This design was run with modified .lib files in place of the original ASAP7 PDK's. Gate delays, capacitances and power were changed (see the excerpt below), so these are not the results of the original ASAP7. The PDK's .lef, .gds and wire RC files are unchanged.

[src/rtl/nfc_command_dispatcher.sv]
// Arbitrates one Atomic Command Generator port among several NFC command modules.
// A start pulse claims the port. The owner's signals then pass through until its last step or a watchdog release.
module nfc_command_dispatcher #(
   parameter int NumberOfWays  = 4,
   parameter int NumOfCmds     = 4,
   parameter int TimeoutCycles = 1048576
) (
   input  logic                          iSystemClock,
   input  logic                          iReset,
   input  logic [NumOfCmds-1:0]          iStart,
   input  logic [NumOfCmds-1:0]          iLastStep,
   input  logic [NumOfCmds-1:0]          iCMDReady,
   input  logic [NumOfCmds*8-1:0]        iCmd_Command,
   input  logic [NumOfCmds*3-1:0]        iCmd_CommandOption,
   input  logic [NumOfCmds*NumberOfWays-1:0] iCmd_TargetWay,
   input  logic [NumOfCmds*16-1:0]       iCmd_NumOfData,
   input  logic [NumOfCmds-1:0]          iCmd_CASelect,
   input  logic [NumOfCmds*40-1:0]       iCmd_CAData,
   input  logic [NumOfCmds*16-1:0]       iCmd_WriteData,
   input  logic [NumOfCmds-1:0]          iCmd_WriteLast,
   input  logic [NumOfCmds-1:0]          iCmd_WriteValid,
   output logic [NumOfCmds-1:0]          oCmd_WriteReady,
   output logic [7:0]                    oACG_Command,
   output logic [2:0]                    oACG_CommandOption,
   output logic [NumberOfWays-1:0]       oACG_TargetWay,
   output logic [15:0]                   oACG_NumOfData,
   output logic                          oACG_CASelect,
   output logic [39:0]                   oACG_CAData,
   output logic [15:0]                   oACG_WriteData,
   output logic                          oACG_WriteLast,
   output logic                          oACG_WriteValid,
   input  logic                          iACG_WriteReady,
   output logic                          oCMDReady,
   output logic                          oBusy,
   output logic [2:0]                    oOwner,
   output logic                          oConflict,
   output logic                          oTimeout
);

   typedef enum logic [1:0] {StIdle, StGrant, StBusy, StRelease} state_t;

   localparam logic [20:0] TimeoutLast = 21'(TimeoutCycles - 1);

   state_t      state_q;
   logic [2:0]  owner_q;
   logic [20:0] watchdog_q;
   logic        conflict_q;
   logic        timeout_q;

   logic [2:0]  startOwner;
   logic [3:0]  startCount;
   logic        ownerLast;

   // The lowest requesting index wins. The request count is used to detect simultaneous claims.
   always_comb begin
      startOwner = '0;
      startCount = '0;
      ownerLast  = 1'b0;
      for (int k = NumOfCmds - 1; k >= 0; k--) begin
         if (iStart[k]) startOwner = 3'(k);
         startCount = startCount + 4'(iStart[k]);
         if (owner_q == 3'(k)) ownerLast = iLastStep[k];
      end
   end

   // GRANT and RELEASE are single guard cycles around the owner's tenure.
   // Any start outside IDLE is dropped and flagged.
   always_ff @(posedge iSystemClock) begin
      if (iReset) begin
         state_q    <= StIdle;
         owner_q    <= '0;
         watchdog_q <= '0;
         conflict_q <= 1'b0;
         timeout_q  <= 1'b0;
      end else begin
         timeout_q  <= 1'b0;
         conflict_q <= |iStart;
         case (state_q)
            StIdle: begin
               conflict_q <= (startCount > 4'd1);
               if (|iStart) begin
                  owner_q <= startOwner;
                  state_q <= StGrant;
               end
            end
            StGrant: begin
               watchdog_q <= '0;
               state_q    <= StBusy;
            end
            StBusy: begin
               if (ownerLast) begin
                  state_q <= StRelease;
               end else if (watchdog_q == TimeoutLast) begin
                  state_q   <= StRelease;
                  timeout_q <= 1'b1;
               end else begin
                  watchdog_q <= watchdog_q + 21'd1;
               end
            end
            StRelease: state_q <= StIdle;
            default:   state_q <= StIdle;
         endcase
      end
   end

   // Only the owner's signals reach the ACG, and only while BUSY. Every other case drives idle values.
   always_comb begin
      oACG_Command       = '0;
      oACG_CommandOption = '0;
      oACG_TargetWay     = '0;
      oACG_NumOfData     = '0;
      oACG_CASelect      = 1'b1;
      oACG_CAData        = '0;
      oACG_WriteData     = '0;
      oACG_WriteLast     = 1'b0;
      oACG_WriteValid    = 1'b0;
      oCmd_WriteReady    = '0;
      for (int k = 0; k < NumOfCmds; k++) begin
         if (state_q == StBusy && owner_q == 3'(k)) begin
            oACG_Command       = iCmd_Command[8*k +: 8];
            oACG_CommandOption = iCmd_CommandOption[3*k +: 3];
            oACG_TargetWay     = iCmd_TargetWay[NumberOfWays*k +: NumberOfWays];
            oACG_NumOfData     = iCmd_NumOfData[16*k +: 16];
            oACG_CASelect      = iCmd_CASelect[k];
            oACG_CAData        = iCmd_CAData[40*k +: 40];
            oACG_WriteData     = iCmd_WriteData[16*k +: 16];
            oACG_WriteLast     = iCmd_WriteLast[k];
            oACG_WriteValid    = iCmd_WriteValid[k];
            oCmd_WriteReady[k] = iACG_WriteReady;
         end
      end
   end

   assign oBusy     = (state_q != StIdle);
   assign oCMDReady = (state_q == StIdle) && (&iCMDReady);
   assign oOwner    = owner_q;
   assign oConflict = conflict_q;
   assign oTimeout  = timeout_q;

endmodule

[config.mk]
export PLATFORM = asap7
export DESIGN_NAME = nfc_command_dispatcher
export DESIGN_NICKNAME = d
export VERILOG_FILES = /design/src/rtl/nfc_command_dispatcher.sv
export SDC_FILE = /design/constraint.sdc
export NUM_CORES = 1
export LEC_CHECK = 0
export ABC_AREA = 1
export ABC_CLOCK_PERIOD_IN_PS = 457
export BUFFER_PORTS_ARGS = -buffer_cell BUFx2_ASAP7_75t_R
export CORE_AREA = 0.5 0.5 15.9 16.1
export CORNER = TC
export CTS_CLUSTER_DIAMETER = 8
export CTS_CLUSTER_SIZE = 25
export DETAILED_ROUTE_END_ITERATION = 16
export DIE_AREA = 0 0 16.4 16.6
export HOLD_SLACK_MARGIN = 3.0
export PLACE_DENSITY_LB_ADDON = 0.3
export SYNTH_ARGS = -nofsm -noshare
export SYNTH_HDL_FRONTEND = slang
export SYNTH_SLANG_ARGS = --single-unit
export TC_NLDM_LIB_FILES = /design/modified/asap7sc7p5t_AO_RVT_TT_nldm_211120.lib /design/modified/asap7sc7p5t_INVBUF_RVT_TT_nldm_220122.lib /design/modified/asap7sc7p5t_OA_RVT_TT_nldm_211120.lib /design/modified/asap7sc7p5t_SIMPLE_RVT_TT_nldm_211120.lib /design/modified/asap7sc7p5t_SEQ_RVT_TT_nldm_220123.lib
[constraint.sdc]
# times in ps, capacitances in fF
create_clock -name iSystemClock -period 457 [get_ports iSystemClock]
set_input_delay 0 -clock iSystemClock [delete_from_list [all_inputs] [get_ports iSystemClock]]
set_output_delay 0 -clock iSystemClock [all_outputs]
set_load 1 [all_outputs]
[asap7_excerpts/config.mk]
# Some lines of asap7/config.mk
# The design's config.mk overrides what is set with ?=.
export DONT_USE_CELLS          = *x1p*_ASAP7* *xp*_ASAP7*
export DONT_USE_CELLS          += SDF* ICG*
export PLACE_DENSITY ?= 0.60
export MIN_ROUTING_LAYER       ?= M2
export MIN_CLK_ROUTING_LAYER   ?= M4
export MAX_ROUTING_LAYER       ?= M7
[asap7_excerpts/tech.lef]
# Some lines of asap7/lef/asap7_tech_1x_201209.lef
LAYER M2
  TYPE ROUTING ;
  DIRECTION HORIZONTAL ;
  WIDTH 0.018 ;
  PITCH 0.045 0.036 ;
END M2
LAYER M3
  TYPE ROUTING ;
  DIRECTION VERTICAL ;
  PITCH 0.036 ;
  WIDTH 0.018 ;
END M3
LAYER M4
  TYPE ROUTING ;
  DIRECTION HORIZONTAL ;
  PITCH 0.048 ;
  WIDTH 0.024 ;
END M4
LAYER M5
  TYPE ROUTING ;
  DIRECTION VERTICAL ;
  PITCH 0.048 ;
  WIDTH 0.024 ;
END M5
LAYER M6
  TYPE ROUTING ;
  DIRECTION HORIZONTAL ;
  PITCH 0.064 ;
  WIDTH 0.032 ;
END M6
LAYER M7
  TYPE ROUTING ;
  DIRECTION VERTICAL ;
  PITCH 0.064 ;
  WIDTH 0.032 ;
  TYPE ROUTING ;
  DIRECTION VERTICAL ;
END M7
# Some lines of asap7/lef/asap7sc7p5t_28_R_1x_220121a.lef
SITE asap7sc7p5t
  CLASS CORE ;
  SIZE 0.054 BY 0.270 ;
END asap7sc7p5t
[asap7_excerpts/setRC.tcl]
# Some lines of asap7/setRC.tcl
# kohm/um and fF/um, for estimates until the routed wires are extracted.
set_layer_rc -layer M2 -resistance 4.62311E-02 -capacitance 1.84542E-01
set_layer_rc -layer M3 -resistance 3.63251E-02 -capacitance 1.53955E-01
set_layer_rc -layer M4 -resistance 2.03083E-02 -capacitance 1.89434E-01
set_layer_rc -layer M5 -resistance 1.93005E-02 -capacitance 1.71593E-01
set_layer_rc -layer M6 -resistance 1.18619E-02 -capacitance 1.76146E-01
set_layer_rc -layer M7 -resistance 1.25311E-02 -capacitance 1.47030E-01
set_wire_rc -signal -resistance 3.23151E-02 -capacitance 1.73323E-01
set_wire_rc -clock -resistance 5.13971E-02 -capacitance 1.44549E-01
[asap7_excerpts/modified/cells.lib]
/* modified .lib (not the original values) */
/* Excerpt of the modified library that the flow read. It holds, for a selection of cell families,
   the type with the most total area after synthesis of run 1. Some cells of the worst setup path
   after synthesis of run 1 are included. Delay tables are given for some arcs of that path, cut to
   the rows and columns near its slews and loads. The other tables are samples, cut to their first
   index points. Units and nominal conditions, the same in each file, are given once. Everything
   else is left out. */
/* /design/modified/asap7sc7p5t_AO_RVT_TT_nldm_211120.lib (modified) */
library (asap7sc7p5t_AO_RVT_TT_nldm_211120) {
  delay_model : table_lookup;
  capacitive_load_unit (1,ff);
  leakage_power_unit : "1pW";
  time_unit : "1ps";
  voltage_unit : "1V";
  nom_voltage : 0.7;
  lu_table_template (delay_template_7x7_x1) {
    variable_1 : input_net_transition;
    variable_2 : total_output_net_capacitance;
  }
  power_lut_template (power_template_7x7_x1) {
    variable_1 : input_transition_time;
    variable_2 : total_output_net_capacitance;
  }
  cell (AO22x1_ASAP7_75t_R) {
    area : 0.13122;
    leakage_power () {
      value : 271.994;
    }
    pin (Y) {
      direction : output;
      function : "(A1 * A2) + (B1 * B2)";
      timing () {
        related_pin : "A1";
        timing_sense : positive_unate;
        timing_type : combinational;
        cell_rise (delay_template_7x7_x1) {
          index_1 ("5, 10, 20");
          index_2 ("0.72, 1.44, 2.88");
          values ( \
            "34.8754, 40.8311, 51.2325", \
            "36.8401, 42.7914, 53.1927", \
            "40.6707, 46.6083, 57.0144" \
          );
        }
      }
      internal_power () {
        related_pin : "B2";
        when : "(!A1 * !A2 * B1)";
        rise_power (power_template_7x7_x1) {
          index_1 ("5, 10, 20");
          index_2 ("0.72, 1.44, 2.88");
          values ( \
            "0.103749, 0.108001, 0.112025", \
            "0.10092, 0.104738, 0.108852", \
            "0.0961387, 0.0986518, 0.102473" \
          );
        }
      }
    }
    pin (A1) {
      direction : input;
      capacitance : 0.455409;
      rise_capacitance : 0.455409;
      fall_capacitance : 0.454738;
    }
    pin (A2) {
      direction : input;
      capacitance : 0.498463;
      rise_capacitance : 0.493196;
      fall_capacitance : 0.498463;
    }
    pin (B1) {
      direction : input;
      capacitance : 0.484257;
      rise_capacitance : 0.484257;
      fall_capacitance : 0.477739;
    }
    pin (B2) {
      direction : input;
      capacitance : 0.516599;
      rise_capacitance : 0.516599;
      fall_capacitance : 0.516352;
    }
  }
}
/* /design/modified/asap7sc7p5t_INVBUF_RVT_TT_nldm_220122.lib (modified) */
library (asap7sc7p5t_INVBUF_RVT_TT_nldm_211120) {
  lu_table_template (delay_template_7x7_x1) {
    variable_1 : input_net_transition;
    variable_2 : total_output_net_capacitance;
  }
  cell (BUFx2_ASAP7_75t_R) {
    area : 0.0729;
    leakage_power () {
      value : 360.165;
    }
    pin (Y) {
      direction : output;
      function : "A";
    }
    pin (A) {
      direction : input;
      capacitance : 0.55565;
      rise_capacitance : 0.55565;
      fall_capacitance : 0.555599;
    }
  }
  cell (BUFx6f_ASAP7_75t_R) {
    area : 0.1458;
    pin (Y) {
      direction : output;
      function : "A";
      timing () {
        related_pin : "A";
        timing_sense : positive_unate;
        timing_type : combinational;
        cell_rise (delay_template_7x7_x1) {
          index_1 ("40, 80");
          index_2 ("2.88, 5.76, 11.52, 23.04");
          values ( \
            "41.5133, 45.6804, 52.8834, 66.2884", \
            "52.9323, 57.2949, 64.6232, 78.0456" \
          );
        }
      }
    }
    pin (A) {
      direction : input;
      capacitance : 1.25098;
      rise_capacitance : 1.24976;
      fall_capacitance : 1.25098;
    }
  }
  cell (INVx1_ASAP7_75t_R) {
    area : 0.04374;
    leakage_power () {
      value : 67.5296;
    }
    pin (Y) {
      direction : output;
      function : "!A";
    }
    pin (A) {
      direction : input;
      capacitance : 0.607529;
      rise_capacitance : 0.607529;
      fall_capacitance : 0.607254;
    }
  }
  cell (INVx2_ASAP7_75t_R) {
    area : 0.05832;
    pin (Y) {
      direction : output;
      function : "!A";
      timing () {
        related_pin : "A";
        timing_sense : negative_unate;
        timing_type : combinational;
        cell_fall (delay_template_7x7_x1) {
          index_1 ("20, 40, 80, 160");
          index_2 ("1.44, 2.88, 5.76");
          values ( \
            "10.8425, 14.6645, 20.4606", \
            "14.2378, 19.5204, 27.3816", \
            "18.5765, 25.8839, 36.8838", \
            "23.948, 34.0551, 49.0512" \
          );
        }
      }
    }
    pin (A) {
      direction : input;
      capacitance : 1.16895;
      rise_capacitance : 1.16895;
      fall_capacitance : 1.16778;
    }
  }
  cell (INVx3_ASAP7_75t_R) {
    area : 0.0729;
    pin (Y) {
      direction : output;
      function : "!A";
      timing () {
        related_pin : "A";
        timing_sense : negative_unate;
        timing_type : combinational;
        cell_fall (delay_template_7x7_x1) {
          index_1 ("20, 40, 80");
          index_2 ("5.76, 11.52, 23.04");
          values ( \
            "16.9164, 24.2281, 38.1836", \
            "22.5888, 31.819, 46.3208", \
            "30.2059, 42.9684, 61.7396" \
          );
        }
      }
    }
    pin (A) {
      direction : input;
      capacitance : 1.73152;
      rise_capacitance : 1.73043;
      fall_capacitance : 1.73152;
    }
  }
}
/* /design/modified/asap7sc7p5t_OA_RVT_TT_nldm_211120.lib (modified) */
library (asap7sc7p5t_OA_RVT_TT_nldm_211120) {
  lu_table_template (delay_template_7x7_x1) {
    variable_1 : input_net_transition;
    variable_2 : total_output_net_capacitance;
  }
  cell (OAI21x1_ASAP7_75t_R) {
    area : 0.11664;
    leakage_power () {
      value : 337.605;
    }
    pin (Y) {
      direction : output;
      function : "(!A1 * !A2) + (!B)";
      timing () {
        related_pin : "A1";
        timing_sense : negative_unate;
        timing_type : combinational;
        cell_rise (delay_template_7x7_x1) {
          index_1 ("10, 20");
          index_2 ("1.44, 2.88, 5.76");
          values ( \
            "16.1997, 22.4604, 34.7272", \
            "19.8253, 26.1077, 38.3585" \
          );
        }
      }
    }
    pin (A1) {
      direction : input;
      capacitance : 1.31263;
      rise_capacitance : 1.31263;
      fall_capacitance : 1.29452;
    }
    pin (A2) {
      direction : input;
      capacitance : 1.12395;
      rise_capacitance : 1.12395;
      fall_capacitance : 1.12386;
    }
    pin (B) {
      direction : input;
      capacitance : 1.47581;
      rise_capacitance : 1.47329;
      fall_capacitance : 1.47581;
    }
  }
}
/* /design/modified/asap7sc7p5t_SIMPLE_RVT_TT_nldm_211120.lib (modified) */
library (asap7sc7p5t_SIMPLE_RVT_TT_nldm_211120) {
  lu_table_template (delay_template_7x7_x1) {
    variable_1 : input_net_transition;
    variable_2 : total_output_net_capacitance;
  }
  power_lut_template (power_template_7x7_x1) {
    variable_1 : input_transition_time;
    variable_2 : total_output_net_capacitance;
  }
  cell (AND2x2_ASAP7_75t_R) {
    area : 0.08748;
    leakage_power () {
      value : 351.997;
    }
    pin (Y) {
      direction : output;
      function : "(A * B)";
      timing () {
        related_pin : "A";
        timing_sense : positive_unate;
        timing_type : combinational;
        cell_rise (delay_template_7x7_x1) {
          index_1 ("5, 10");
          index_2 ("1.44, 2.88, 5.76");
          values ( \
            "20.9951, 24.8666, 31.5929", \
            "22.3038, 26.1636, 32.9159" \
          );
        }
      }
      internal_power () {
        related_pin : "B";
        rise_power (power_template_7x7_x1) {
          index_1 ("5, 10");
          index_2 ("1.44, 2.88, 5.76");
          values ( \
            "0.19786, 0.206817, 0.215989", \
            "0.194038, 0.202897, 0.21228" \
          );
        }
      }
    }
    pin (A) {
      direction : input;
      capacitance : 0.507492;
      rise_capacitance : 0.507492;
      fall_capacitance : 0.493608;
    }
    pin (B) {
      direction : input;
      capacitance : 0.552638;
      rise_capacitance : 0.552326;
      fall_capacitance : 0.552638;
    }
  }
  cell (MAJx2_ASAP7_75t_R) {
    area : 0.13122;
    leakage_power () {
      value : 448.341;
    }
    pin (Y) {
      direction : output;
      function : "(A * B) + (A * C) + (B * C)";
      timing () {
        related_pin : "A";
        timing_sense : positive_unate;
        timing_type : combinational;
        cell_rise (delay_template_7x7_x1) {
          index_1 ("5, 10, 20");
          index_2 ("1.44, 2.88");
          values ( \
            "26.1678, 30.8112", \
            "27.9491, 32.5832", \
            "31.8551, 36.4711" \
          );
        }
      }
    }
    pin (A) {
      direction : input;
      capacitance : 0.651404;
      rise_capacitance : 0.651007;
      fall_capacitance : 0.651404;
    }
    pin (B) {
      direction : input;
      capacitance : 1.2292;
      rise_capacitance : 1.21946;
      fall_capacitance : 1.2292;
    }
    pin (C) {
      direction : input;
      capacitance : 1.04532;
      rise_capacitance : 1.04532;
      fall_capacitance : 1.04441;
    }
  }
  cell (NAND2x1_ASAP7_75t_R) {
    area : 0.08748;
    leakage_power () {
      value : 144.152;
    }
    pin (Y) {
      direction : output;
      function : "(!A) + (!B)";
      timing () {
        related_pin : "A";
        timing_sense : negative_unate;
        timing_type : combinational;
        cell_rise (delay_template_7x7_x1) {
          index_1 ("5, 10, 20");
          index_2 ("0.72, 1.44");
          values ( \
            "17.8486, 22.947", \
            "20.7991, 26.0649", \
            "27.0912, 32.2577" \
          );
        }
      }
    }
    pin (A) {
      direction : input;
      capacitance : 1.18822;
      rise_capacitance : 1.18822;
      fall_capacitance : 1.14477;
    }
    pin (B) {
      direction : input;
      capacitance : 1.1884;
      rise_capacitance : 1.18661;
      fall_capacitance : 1.1884;
    }
  }
  cell (NOR2x1_ASAP7_75t_R) {
    area : 0.08748;
    leakage_power () {
      value : 98.4754;
    }
    pin (Y) {
      direction : output;
      function : "(!A * !B)";
    }
    pin (A) {
      direction : input;
      capacitance : 0.931265;
      rise_capacitance : 0.896281;
      fall_capacitance : 0.931265;
    }
    pin (B) {
      direction : input;
      capacitance : 0.945977;
      rise_capacitance : 0.945977;
      fall_capacitance : 0.94368;
    }
  }
  cell (NOR2x2_ASAP7_75t_R) {
    area : 0.1458;
    pin (Y) {
      direction : output;
      function : "(!A * !B)";
      timing () {
        related_pin : "B";
        timing_sense : negative_unate;
        timing_type : combinational;
        cell_rise (delay_template_7x7_x1) {
          index_1 ("20, 40, 80");
          index_2 ("2.88, 5.76");
          values ( \
            "23.6948, 32.2458", \
            "30.3336, 41.3645", \
            "39.2665, 54.2698" \
          );
        }
      }
    }
    pin (A) {
      direction : input;
      capacitance : 1.79563;
      rise_capacitance : 1.73226;
      fall_capacitance : 1.79563;
    }
    pin (B) {
      direction : input;
      capacitance : 1.90727;
      rise_capacitance : 1.90727;
      fall_capacitance : 1.90047;
    }
  }
  cell (OR2x2_ASAP7_75t_R) {
    area : 0.08748;
    pin (Y) {
      direction : output;
      function : "(A) + (B)";
      timing () {
        related_pin : "A";
        timing_sense : positive_unate;
        timing_type : combinational;
        cell_fall (delay_template_7x7_x1) {
          index_1 ("20, 40, 80");
          index_2 ("1.44, 2.88");
          values ( \
            "30.8144, 34.6853", \
            "36.0661, 39.9697", \
            "43.7622, 47.8965" \
          );
        }
      }
    }
    pin (A) {
      direction : input;
      capacitance : 0.557389;
      rise_capacitance : 0.545004;
      fall_capacitance : 0.557389;
    }
    pin (B) {
      direction : input;
      capacitance : 0.57284;
      rise_capacitance : 0.57284;
      fall_capacitance : 0.571515;
    }
  }
  cell (OR3x1_ASAP7_75t_R) {
    area : 0.08748;
    leakage_power () {
      value : 141.265;
    }
    pin (Y) {
      direction : output;
      function : "(A) + (B) + (C)";
      internal_power () {
        related_pin : "C";
        rise_power (power_template_7x7_x1) {
          index_1 ("5, 10, 20");
          index_2 ("0.72, 1.44");
          values ( \
            "0.0927345, 0.0966144", \
            "0.0893153, 0.0931232", \
            "0.0857565, 0.088734" \
          );
        }
      }
    }
    pin (A) {
      direction : input;
      capacitance : 0.65066;
      rise_capacitance : 0.65066;
      fall_capacitance : 0.648353;
    }
    pin (B) {
      direction : input;
      capacitance : 0.608368;
      rise_capacitance : 0.595917;
      fall_capacitance : 0.608368;
    }
    pin (C) {
      direction : input;
      capacitance : 0.608683;
      rise_capacitance : 0.59507;
      fall_capacitance : 0.608683;
    }
  }
  cell (TIELOx1_ASAP7_75t_R) {
    area : 0.04374;
    leakage_power () {
      value : 2.53305;
    }
    pin (L) {
      direction : output;
      function : "0";
    }
  }
  cell (XNOR2x2_ASAP7_75t_R) {
    area : 0.16038;
    leakage_power () {
      value : 551.131;
    }
    pin (Y) {
      direction : output;
      function : "(A * B) + (!A * !B)";
      timing () {
        related_pin : "A";
        timing_sense : positive_unate;
        timing_type : combinational;
        when : "B";
        cell_rise (delay_template_7x7_x1) {
          index_1 ("5, 10");
          index_2 ("1.44, 2.88");
          values ( \
            "35.7506, 41.784", \
            "37.6355, 43.6682" \
          );
        }
      }
    }
    pin (A) {
      direction : input;
      capacitance : 1.29363;
      rise_capacitance : 1.28796;
      fall_capacitance : 1.29363;
    }
    pin (B) {
      direction : input;
      capacitance : 1.25066;
      rise_capacitance : 1.25066;
      fall_capacitance : 1.11157;
    }
  }
}
/* /design/modified/asap7sc7p5t_SEQ_RVT_TT_nldm_220123.lib (modified) */
library (asap7sc7p5t_SEQ_RVT_TT_nldm_220123) {
  lu_table_template (delay_template_7x7) {
    variable_1 : input_net_transition;
    variable_2 : total_output_net_capacitance;
  }
  cell (DFFHQNx1_ASAP7_75t_R) {
    area : 0.2916;
    leakage_power () {
      value : 441.095;
    }
    pin (QN) {
      direction : output;
      function : "IQN";
      timing () {
        related_pin : "CLK";
        timing_sense : non_unate;
        timing_type : rising_edge;
        cell_rise (delay_template_7x7) {
          index_1 ("5, 10");
          index_2 ("0.72, 1.44, 2.88, 5.76");
          values ( \
            "70.3284, 77.6377, 89.5423, 109.504", \
            "72.9169, 80.2345, 92.1417, 112.1" \
          );
        }
      }
    }
    pin (CLK) {
      direction : input;
      capacitance : 0.479483;
      rise_capacitance : 0.479212;
      fall_capacitance : 0.479483;
    }
    pin (D) {
      direction : input;
      capacitance : 0.56441;
      rise_capacitance : 0.56441;
      fall_capacitance : 0.561263;
    }
    ff (IQN,IQNN) {
      clocked_on : "CLK";
      next_state : "!D";
    }
  }
}
(results with the modified .lib)
### Word-level counts from Yosys, hierarchy flattened

Cells that the tools add are included.

| cells by class | value |
|---|---|
| mux-type cells | 57 |
| reductions and logical operators | 15 |
| equality and inequality tests | 11 |
| add/sub/neg operators | 4 |
| bitwise operators | 1 |
| $lt $le $gt $ge | 1 |

Operators by type and width:

| cell | count |
|---|---|
| $mux 40 | 4 |
| $mux 16 | 8 |
| $mux 21 | 2 |
| $pmux 21 s2 | 1 |
| $mux 8 | 4 |
| $mux 1 | 22 |
| $add 21x1->21 const B | 1 |
| $eq 21x20->1 const B | 1 |
| $mux 3 | 7 |
| $mux 4 | 4 |
| $mux 2 | 4 |
| $pmux 2 s4 | 1 |
| $eq 3x2->1 const B | 2 |
| $ne 2x2->1 const B | 3 |
| $logic_and 1x1->1 | 5 |
| $add 3x1->4 | 1 |
| $eq 2x2->1 const B | 2 |
| $gt 4x1->1 const B | 1 |
| $reduce_and 2->1 | 2 |
| $reduce_and 4->1 | 1 |
| $reduce_bool 2->1 | 2 |
| $reduce_or 4->1 | 1 |
| $add 2x1->3 | 1 |
| $eq 3x1->1 const B | 1 |
| other kinds (8) | 8 |

| storage, ports and cells | value |
|---|---|
| register bits | 28 |
| output and inout bits | 101 |
| word-level logic and storage cells | 94 |
| input port bits | 375 |

### Longest topological paths before layout

Gate-level depths: netlist of run 1.

| depth | value |
|---|---|
| depth after elaboration | 7 |
| mapped depth | 12 |
| depth with buffers taken out | 11 |

### Worst setup path after synthesis of run 1

OpenSTA, ideal clock, no wires.

| path | value |
|---|---|
| kind | flip-flop to flip-flop |
| start point | register state_q[0] |
| end point | register watchdog_q[19] |
| period minus slack after synthesis | 406.2 ps |
| setup slack | 50.8 ps |
| path buffers | 1 |
| arrival | 374.2 ps |
| library setup time | 32.0 ps |
| data required time | 425.0 ps |
| stages on the path, launching flop included | 11 |
| path through | DFFHQNx1 -> INVx2 -> NOR2x2 -> INVx3 -> OR2x2 -> OAI21x1 -> INVx2 -> OAI21x1 -> BUFx6f -> NOR2x1 -> NOR2x1 |

| between the ends | value |
|---|---|
| longest elaborated chain between the ends | 3 |
| elaborated cells on any way between the ends | 7 |
| classes of those cells | eq/ne (4); mux (1); reduce/logical (2) |

Ends and longest elaborated chain:

| what | RTL line | text |
|---|---|---|
| from (decl) | 44 | `state_t state_q;` |
| from (signal assigned) | 70 | `state_q <= StIdle;` |
| from (signal assigned) | 83 | `state_q <= StGrant;` |
| from (signal assigned) | 88 | `state_q <= StBusy;` |
| $eq 2x2->1 / $eq 2x1->1 (equally long branches) | 78 | `case (state_q)` |
| $ne 2x2->1 (no source line) / $reduce_bool 2->1 (equally long branches) | n/a |  |
| $reduce_and 3->1 (no source line) | n/a |  |
| to (signal assigned) | 97 | `watchdog_q <= watchdog_q + 21'd1;` |
| to (decl) | 46 | `logic [20:0] watchdog_q;` |

Several ways; a longest one is shown, not always the timed one.
A chain may end at the register's enable or synchronous reset.

### Final worst setup path of run 1

| path | value |
|---|---|
| start point | register state_q[0] |
| end point | output oACG_CAData[16] |

| between the ends | value |
|---|---|
| longest elaborated chain between the ends | 6 |
| elaborated cells on any way between the ends | 9 |
| classes of those cells | eq/ne (1); mux (4); reduce/logical (4) |

Ends and longest elaborated chain:

| what | RTL line | text |
|---|---|---|
| $eq 2x2->1 (*) | 119 | `if (state_q == StBusy && owner_q == 3'(k)) begin` |
| $logic_and 1x1->1 | 119 |  |
| $mux 40 (3 in a row) | 119 |  |
| $mux 40 (*) | 119 |  |
| to (decl) | 28 | `output logic [39:0] oACG_CAData,` |

Mark *: on every way between the ends. The rest lies on a longest branch, timed or not.

### Use of the excerpt's cells after synthesis of run 1

Instances and area:

| cell | count | area (sq um) |
|---|---|---|
| AND2x2 | 206 | 18.021 |
| AO22x1 | 67 | 8.792 |
| OR3x1 | 92 | 8.048 |
| DFFHQNx1 | 27 | 7.873 |
| NOR2x1 | 44 | 3.849 |
| OAI21x1 | 33 | 3.849 |
| INVx1 | 61 | 2.668 |
| BUFx2 | 32 | 2.333 |
| BUFx6f | 3 | 0.437 |
| NAND2x1 | 5 | 0.437 |
| XNOR2x2 | 2 | 0.321 |
| INVx2 | 4 | 0.233 |
| NOR2x2 | 1 | 0.146 |
| MAJx2 | 1 | 0.131 |
| OR2x2 | 1 | 0.087 |
| INVx3 | 1 | 0.073 |
| TIELOx1 | 1 | 0.044 |
| other types (11) | 131 | 12.247 |
| all cells | 712 | 69.590 |

### Cell delays on the worst setup path before layout of run 1

OpenSTA, ideal clock, no wires.

| launch | value |
|---|---|
| kind | flip-flop to flip-flop |
| launch clock arrival | 0.0 ps |

Arc by arc:

| cell | timing arc | transitions | input transition (ps) | fanout | load capacitance (fF) | arc delay (ps) | output arrival (ps) |
|---|---|---|---|---|---|---|---|
| DFFHQNx1 | CLK to QN | rise to rise | 0.0 | 3 | 2.37 | 82.7 | 82.7 |
| INVx2 | A to Y | rise to fall | 49.2 | 2 | 3.09 | 21.6 | 104.3 |
| NOR2x2 | B to Y | fall to rise | 24.0 | 6 | 4.79 | 31.0 | 135.4 |
| INVx3 | A to Y | rise to fall | 48.1 | 10 | 7.49 | 27.1 | 162.5 |
| OR2x2 | A to Y | fall to fall | 31.0 | 1 | 1.29 | 33.3 | 195.8 |
| OAI21x1 | A1 to Y | fall to rise | 12.5 | 3 | 3.13 | 24.5 | 220.3 |
| INVx2 | A to Y | rise to fall | 38.6 | 2 | 1.99 | 16.0 | 236.3 |
| OAI21x1 | A1 to Y | fall to rise | 17.4 | 6 | 5.37 | 35.8 | 272.0 |
| BUFx6f | A to Y | rise to rise | 58.8 | 10 | 11.34 | 58.2 | 330.2 |
| NOR2x1 | B to Y | rise to fall | 37.1 | 1 | 0.93 | 23.6 | 353.8 |
| NOR2x1 | A to Y | fall to rise | 26.3 | 1 | 0.56 | 20.4 | 374.2 |

| end of the path | value |
|---|---|
| arrival | 374.2 ps |
| data required time | 425.0 ps |
| setup slack | 50.8 ps |

(results with the modified .lib)
==> run_results.csv, run 1 <==
group,metric,value,unit
die,fp.dieArea,272,um2
synth,synth_comb_area_leader,"simple AND/OR/NAND/NOR gates",
sta,finalHoldViolations,0,
sta,post-route-period-util,111,%
global_route,gr-total-overflow,0,
route,first_iter_violations,72,
synth,yosys.area_share.simple,51.3,%
worst_setup_path,path_class,"flop to primary output",
job,cap_violations,0,
place,preCtsSetupSlack,27.6,ps
global_route,grt_pass1_vias,8308,
synth,ys_ff_latch,27,
finish,fillerInstances,1335,
cts,path_clk_slew,51,ps
synth,synthTopCellsByCount,"AND2x2, OR3x1, AO22x1, INVx1, AND3x1",
finish,num-nets-final,1572,
min_path,hold_start,"iReset",
die,initial_core_util,29.5,%
synth,ys_warn_count,1,
global_route,grt_util_all_layers,13.2,%
route,wirelength,3130,um
sta,period_needed,508,ps
synth,mappedNetlistArea,69.6,um2
worst_setup_path,critPathCaptureType,"primary output",
place,gp_congestion,0.656,
die,ios,476,
sta,setup_viol,90,
sta,setup_slack,-51.1,ps
finish,finish.utilization,48.0,%
finish,layout-drive-gt1-share,66.7,%
worst_setup_path,ff2ff_path_depth,11,
finish,stdcell_count,1310,
synth,synthAdderAreaFrac,0.189,%
finish,diodes,0,
finish,register_area,7.89,um2
cts,cts_buffers,3,
route,drt-m2-wl,1110,um
finish,area_delta_synth_final,62.8,%
global_route,grt_max_degree,44,
cts,clk_path_buf_depth,2,
status,status,"finished with violations",
route,wire_per_inst,2.39,um
route,m3WireLength,1280,um
cts,root_buffer,"BUFx4",
synth,synth_area_leader_cell,"AND2x2",
worst_setup_path,rrSetupSlack,18,ps
pwr,p_per_area,3230,nW/um2
place,placed_cells,1272,
cts,insertion_delay,98,ps
synth,synth.distinct_cells,28,
status,violations,"negative setup slack",
synth,synth_compound_area_share,26.5,%
sta,relSlewSlack,40.7,%
route,vias,8828,
finish,multi_input_area,55.7,um2
synth,syn-num-nets,1087,
die,die_h,16.6,um
min_path,hold_end,"watchdog_q[7]",
sta,worstMarginPinSlew,190,ps
route,dr.max_layer_used,"M7",
cts,cts.sinks,27,
route,first_pass_iters,4,
worst_setup_path,timing.rr.end,"watchdog_q[14]",
place,io_buffers,474,
synth,synth-async-reset-ratio,0,%
synth,yosys-top-cells-area,"AND2x2, AO22x1, OR3x1, DFFHQNx1, AND3x1",
worst_setup_path,crit_fanout,36,
sta,fin_skew,5.10,ps
global_route,grt_pass1_wl,4500,um
die,std_cell_rows,57,
die,die_x,16.4,um
cts,cts_tree,"done",
synth,synth_ff_type,"DFFHQNx1",
synth,avgSynthCellArea,0.0977,um2
pwr,leakagePower,0.323,uW
min_path,min-delay-path-class,"input port to flop",
min_path,hold_path_depth,5,
pwr,ir_worst_vdd,0.00183,V
cts,htree_levels,1,
worst_setup_path,cp.required,457,ps
synth,synthCells,712,
synth,synth-xor-area-share,0.461,%
synth,synth.top_cell.area_share,25.9,%
route,routed-wl-m4,477,um
route,routed_via_density,6.74,
place,hpwlAfterDp,2380,um
sta,fmax,1.97,GHz
synth,synth.most_common_cell,"AND2x2",
finish,postLayoutCellArea,113,um2
sta,drv_slew,0,
synth,synth_seq_area_share,11.3,%
route,drcViolationCount,0,
place,placed_cell_area,106,um2
sta,rsz0062_at_grt,"true",
worst_setup_path,arrival,508,ps
die,coreArea,236,um2
worst_setup_path,startpoint_type,"flop",
route,ant_nets,0,
worst_setup_path,reg2reg_from,"oOwner[1]",
-- worst max-delay path by stage --
stage	from	to	slack [ps]	cells past startpoint
after floorplan	state_q[0]	watchdog_q[19]	51	10
after global placement	watchdog_q[0]	watchdog_q[11]	33	9
after detailed placement	watchdog_q[0]	watchdog_q[9]	28	9
after CTS	state_q[0]	oACG_CAData[39]	-33	7
after global routing	state_q[0]	oACG_CommandOption[1]	-62	7
final	state_q[0]	oACG_CAData[16]	-51	7
-- metal layers --
layer,global-route usage [%],up-vias
M6,0,2
M3,23.2,787
M1,-,3371
M7,0,-
M2,30.2,4331
M4,5.98,335
M5,5.59,2
-- cell families (layout without fill, tap and decap cells) --
group,count (synthesis),after routing
AO/OA/AOI/OAI,159,159
XOR/XNOR,2,2
adder cells (fa/ha/maj),1,1
buffers and inverters,116,598
flip-flops,27,27
other,1,1
AND/OR/NAND/NOR,406,408
-- final cells by class --
| cell class | instances | area share (%) |
|---|---|---|
| sequential | 27 | 6.96 |
| tap | 114 | 2.93 |
| timing repair buffer | 528 | 37.8 |
| inverter | 66 | 2.64 |
| clock buffer | 4 | 0.450 |
| tie | 1 | 0.0386 |
| multi-input combinational | 570 | 49.1 |
-- what timing repair did --
item | in CTS | in global routing
resized for setup | 90 | 33
hold buffers | 13 | 0
endpoints found under the setup margin | 93 | 97
hold endpoints to repair | 18 | 0
pin swaps | 17 | 22
gates cloned | 14 | 0
setup buffers | 7 | 0
-- critical path, stage by stage, from the launching register on --
cell	delay (ps)
DFFHQNx1	100
INVx2	22
NOR2x2	36
AND2x2	44
BUFx12f	43
AO22x1	67
OR3x1	33
BUFx2	39
-- state kept, by name (all words and copies together), names as in the netlist --
register	flops
oTimeout	1
state_q	2
watchdog_q	21
oOwner	2
oConflict	1
-- cells in the final DEF (no fill, tap or decap), types with 30 or more instances in the layout --
master / n
BUFx2: 459
INVx1: 60
AO22x1: 37
AO22x2: 30
OR3x1: 92
OAI21x1: 33
AND3x1: 49
BUFx3: 43
AND2x2: 205
AO21x1: 35
NOR2x1: 44
-- through the flow --
step / power, uW / hold slack (ps) / setup TNS [ps]
final: 366 / 8.34 / -2982
after floorplan: 193 / -3.04 / 0
after CTS: 362 / 5.55 / -2256
after detailed placement: 296 / 53.8 / 0
after global routing: 379 / 10.8 / -4001
after global placement: 295 / 54.8 / 0
-- where the power goes --
group / switching, uW / internal [uW]
clock: 23.2 / 24.1
combinational: 101 / 144
sequential: 5.04 / 69.1
Note: power is estimated with default switching activity, not from simulation.
==> run 2, diff against run 1 <==
--- a/config.mk
+++ b/config.mk
@@ -6,7 +6,6 @@
 export NUM_CORES = 1
 export LEC_CHECK = 0
 export ABC_AREA = 1
-export ABC_CLOCK_PERIOD_IN_PS = 457
 export BUFFER_PORTS_ARGS = -buffer_cell BUFx2_ASAP7_75t_R
 export CORE_AREA = 0.5 0.5 15.9 16.1
 export CORNER = TC
==> constraint.sdc (replaced) <==
# times in ps, capacitances in fF
create_clock -name iSystemClock -period 590 [get_ports iSystemClock]
set_input_delay 0 -clock iSystemClock [delete_from_list [all_inputs] [get_ports iSystemClock]]
set_output_delay 0 -clock iSystemClock [all_outputs]
set_load 1 [all_outputs]
(results with the modified .lib)
==> run_results.csv, run 2 (synthesized netlist as in run 1, its figures left out) <==
group,metric,value,unit
status,status,"finished with violations",
status,violations,"negative setup slack",
finish,area_delta_synth_final,52.9,%
global_route,grt_util_all_layers,11.9,%
sta,setup_viol,48,
finish,num-nets-final,1543,
finish,fillerInstances,1345,
finish,final_common_cell,"BUFx2",
die,std_cell_rows,57,
sta,rsz0062_at_grt,"false",
sta,drv_slew,0,
sta,relSlewSlack,5.19,%
finish,postLayoutCellArea,106,um2
job,cap_violations,0,
pwr,leakagePower,0.273,uW
cts,clk_path_buf_depth,2,
route,wire_per_inst,2.22,um
route,vias,8508,
worst_setup_path,startpoint_type,"flop",
place,gp_congestion,0.610,
pwr,power.total,257,uW
route,first_iter_violations,89,
cts,htree_levels,1,
die,initial_core_util,29.5,%
global_route,grt_pass1_vias,7862,
sta,setup_slack,-47.7,ps
global_route,grt_max_degree,92,
route,wirelength,2840,um
finish,largest-register,"watchdog_q",
cts,cts_tree,"done",
finish,layout-drive-gt1-share,63.0,%
min_path,min-delay-path-class,"input port to flop",
route,routed_via_density,6.64,
die,die_h,16.6,um
cts,path_clk_slew,49,ps
pwr,p_per_area,2410,nW/um2
sta,post-route-period-util,108,%
cts,insertion_delay,98,ps
place,placed_cells,1262,
place,placed_cell_area,105,um2
worst_setup_path,cp.required,590,ps
global_route,gr-total-overflow,0,
sta,fmax,1.57,GHz
die,ios,476,
finish,final_cell_mix,"BUFx2, AND2x2, OR3x1",
sta,fin_skew,6.43,ps
worst_setup_path,crit_fanout,91,
global_route,grt_pass1_wl,4140,um
cts,cts_buffers,3,
route,ant_nets,0,
finish,diodes,0,
pwr,ir_worst_vdd,0.000956,V
worst_setup_path,path_class,"flop to primary output",
worst_setup_path,arrival,638,ps
sta,period_needed,638,ps
die,die_x,16.4,um
sta,worstMarginPinSlew,303,ps
sta,hold_ws,4.86,ps
cts,cts.sinks,27,
worst_setup_path,critPathCaptureType,"primary output",
route,first_pass_iters,4,
finish,stdcell_count,1281,
sta,finalHoldViolations,0,
place,io_buffers,474,
finish,largest_reg_flops,21,
cts,root_buffer,"BUFx4",
finish,multi_input_area,54.6,um2
finish,register_area,7.87,um2
route,drcViolationCount,0,
die,fp.dieArea,272,um2
die,coreArea,236,um2
place,hpwlAfterDp,2350,um
==> run 2: cell count changes in the layout (fill, tap and decap cells not counted), sizes merged <==
cell	delta
BUF	-27
NOR2	-1
AND3	-1
==> run 2: path summary, 6_finish.rpt <==
kind	start	to	slack [ps]	depth (start not counted)
worst min register to register	watchdog_q[20]	oTimeout	97	1
worst max-delay path	state_q[0]	oACG_NumOfData[12]	-48	7
worst min-delay path	iLastStep[2]	oTimeout	5	6
worst max register to register	state_q[0]	watchdog_q[5]	89	12
==> run 2: cell type report <==
cell class              instances  share of cell area, %
tie cells                       1                 0.0411
repair buffers                501                   34.9
well taps                     114                   3.12
flip-flops and latches         27                   7.40
clock buffers                   4                  0.356
multi-input cells             568                   51.4
inverters                      66                   2.81
==> run 2: critical path, cell delays in order (launching register included) <==
cell and delay (ps):
DFFHQNx1 104, INVx2 25, NOR2x2 36, AND3x1 28, BUFx8 63, AO22x1 118
OR3x1 41, BUFx2 39
==> run 2: per-stage QoR <==
| step | util [%] | setup slack [ps] | setup TNS (ps) |
|---|---|---|---|
| 3_5_place_dp | 44.4 | 102 | 0 |
| 3_3_place_gp | 44.4 | 106 | 0 |
| 5_1_grt | 45.1 | 2.78 | 0 |
| 6_report | 45.1 | -47.7 | -1241 |
| 2_1_floorplan | - | 184 | 0 |
| 4_1_cts | 44.9 | 0.513 | 0 |
==> run 2: what timing repair did <==
| action | CTS | global route |
|---|---|---|
| setup endpoints to repair | 3 | 75 |
| setup buffers | 0 | 3 |
| resized for setup | 1 | 1 |
| hold endpoints to repair | 18 | 0 |
| hold buffers | 12 | 0 |
| pin swaps | 0 | 1 |
==> run 2: power by group <==
part,switching (uW),internal (uW)
Combinational,72.1,97.5
Clock,16.9,12.4
Sequential,3.91,53.4
Total,92.9,163
==> run 2: routing by layer <==
metal	track usage [%]	vias up	wire length, um
M4	5.61	343	463
M1	-	3310	-
M3	21.0	781	1140
M2	26.5	4072	971
M7	0	-	0
M6	0	0	0
M5	5.66	2	265
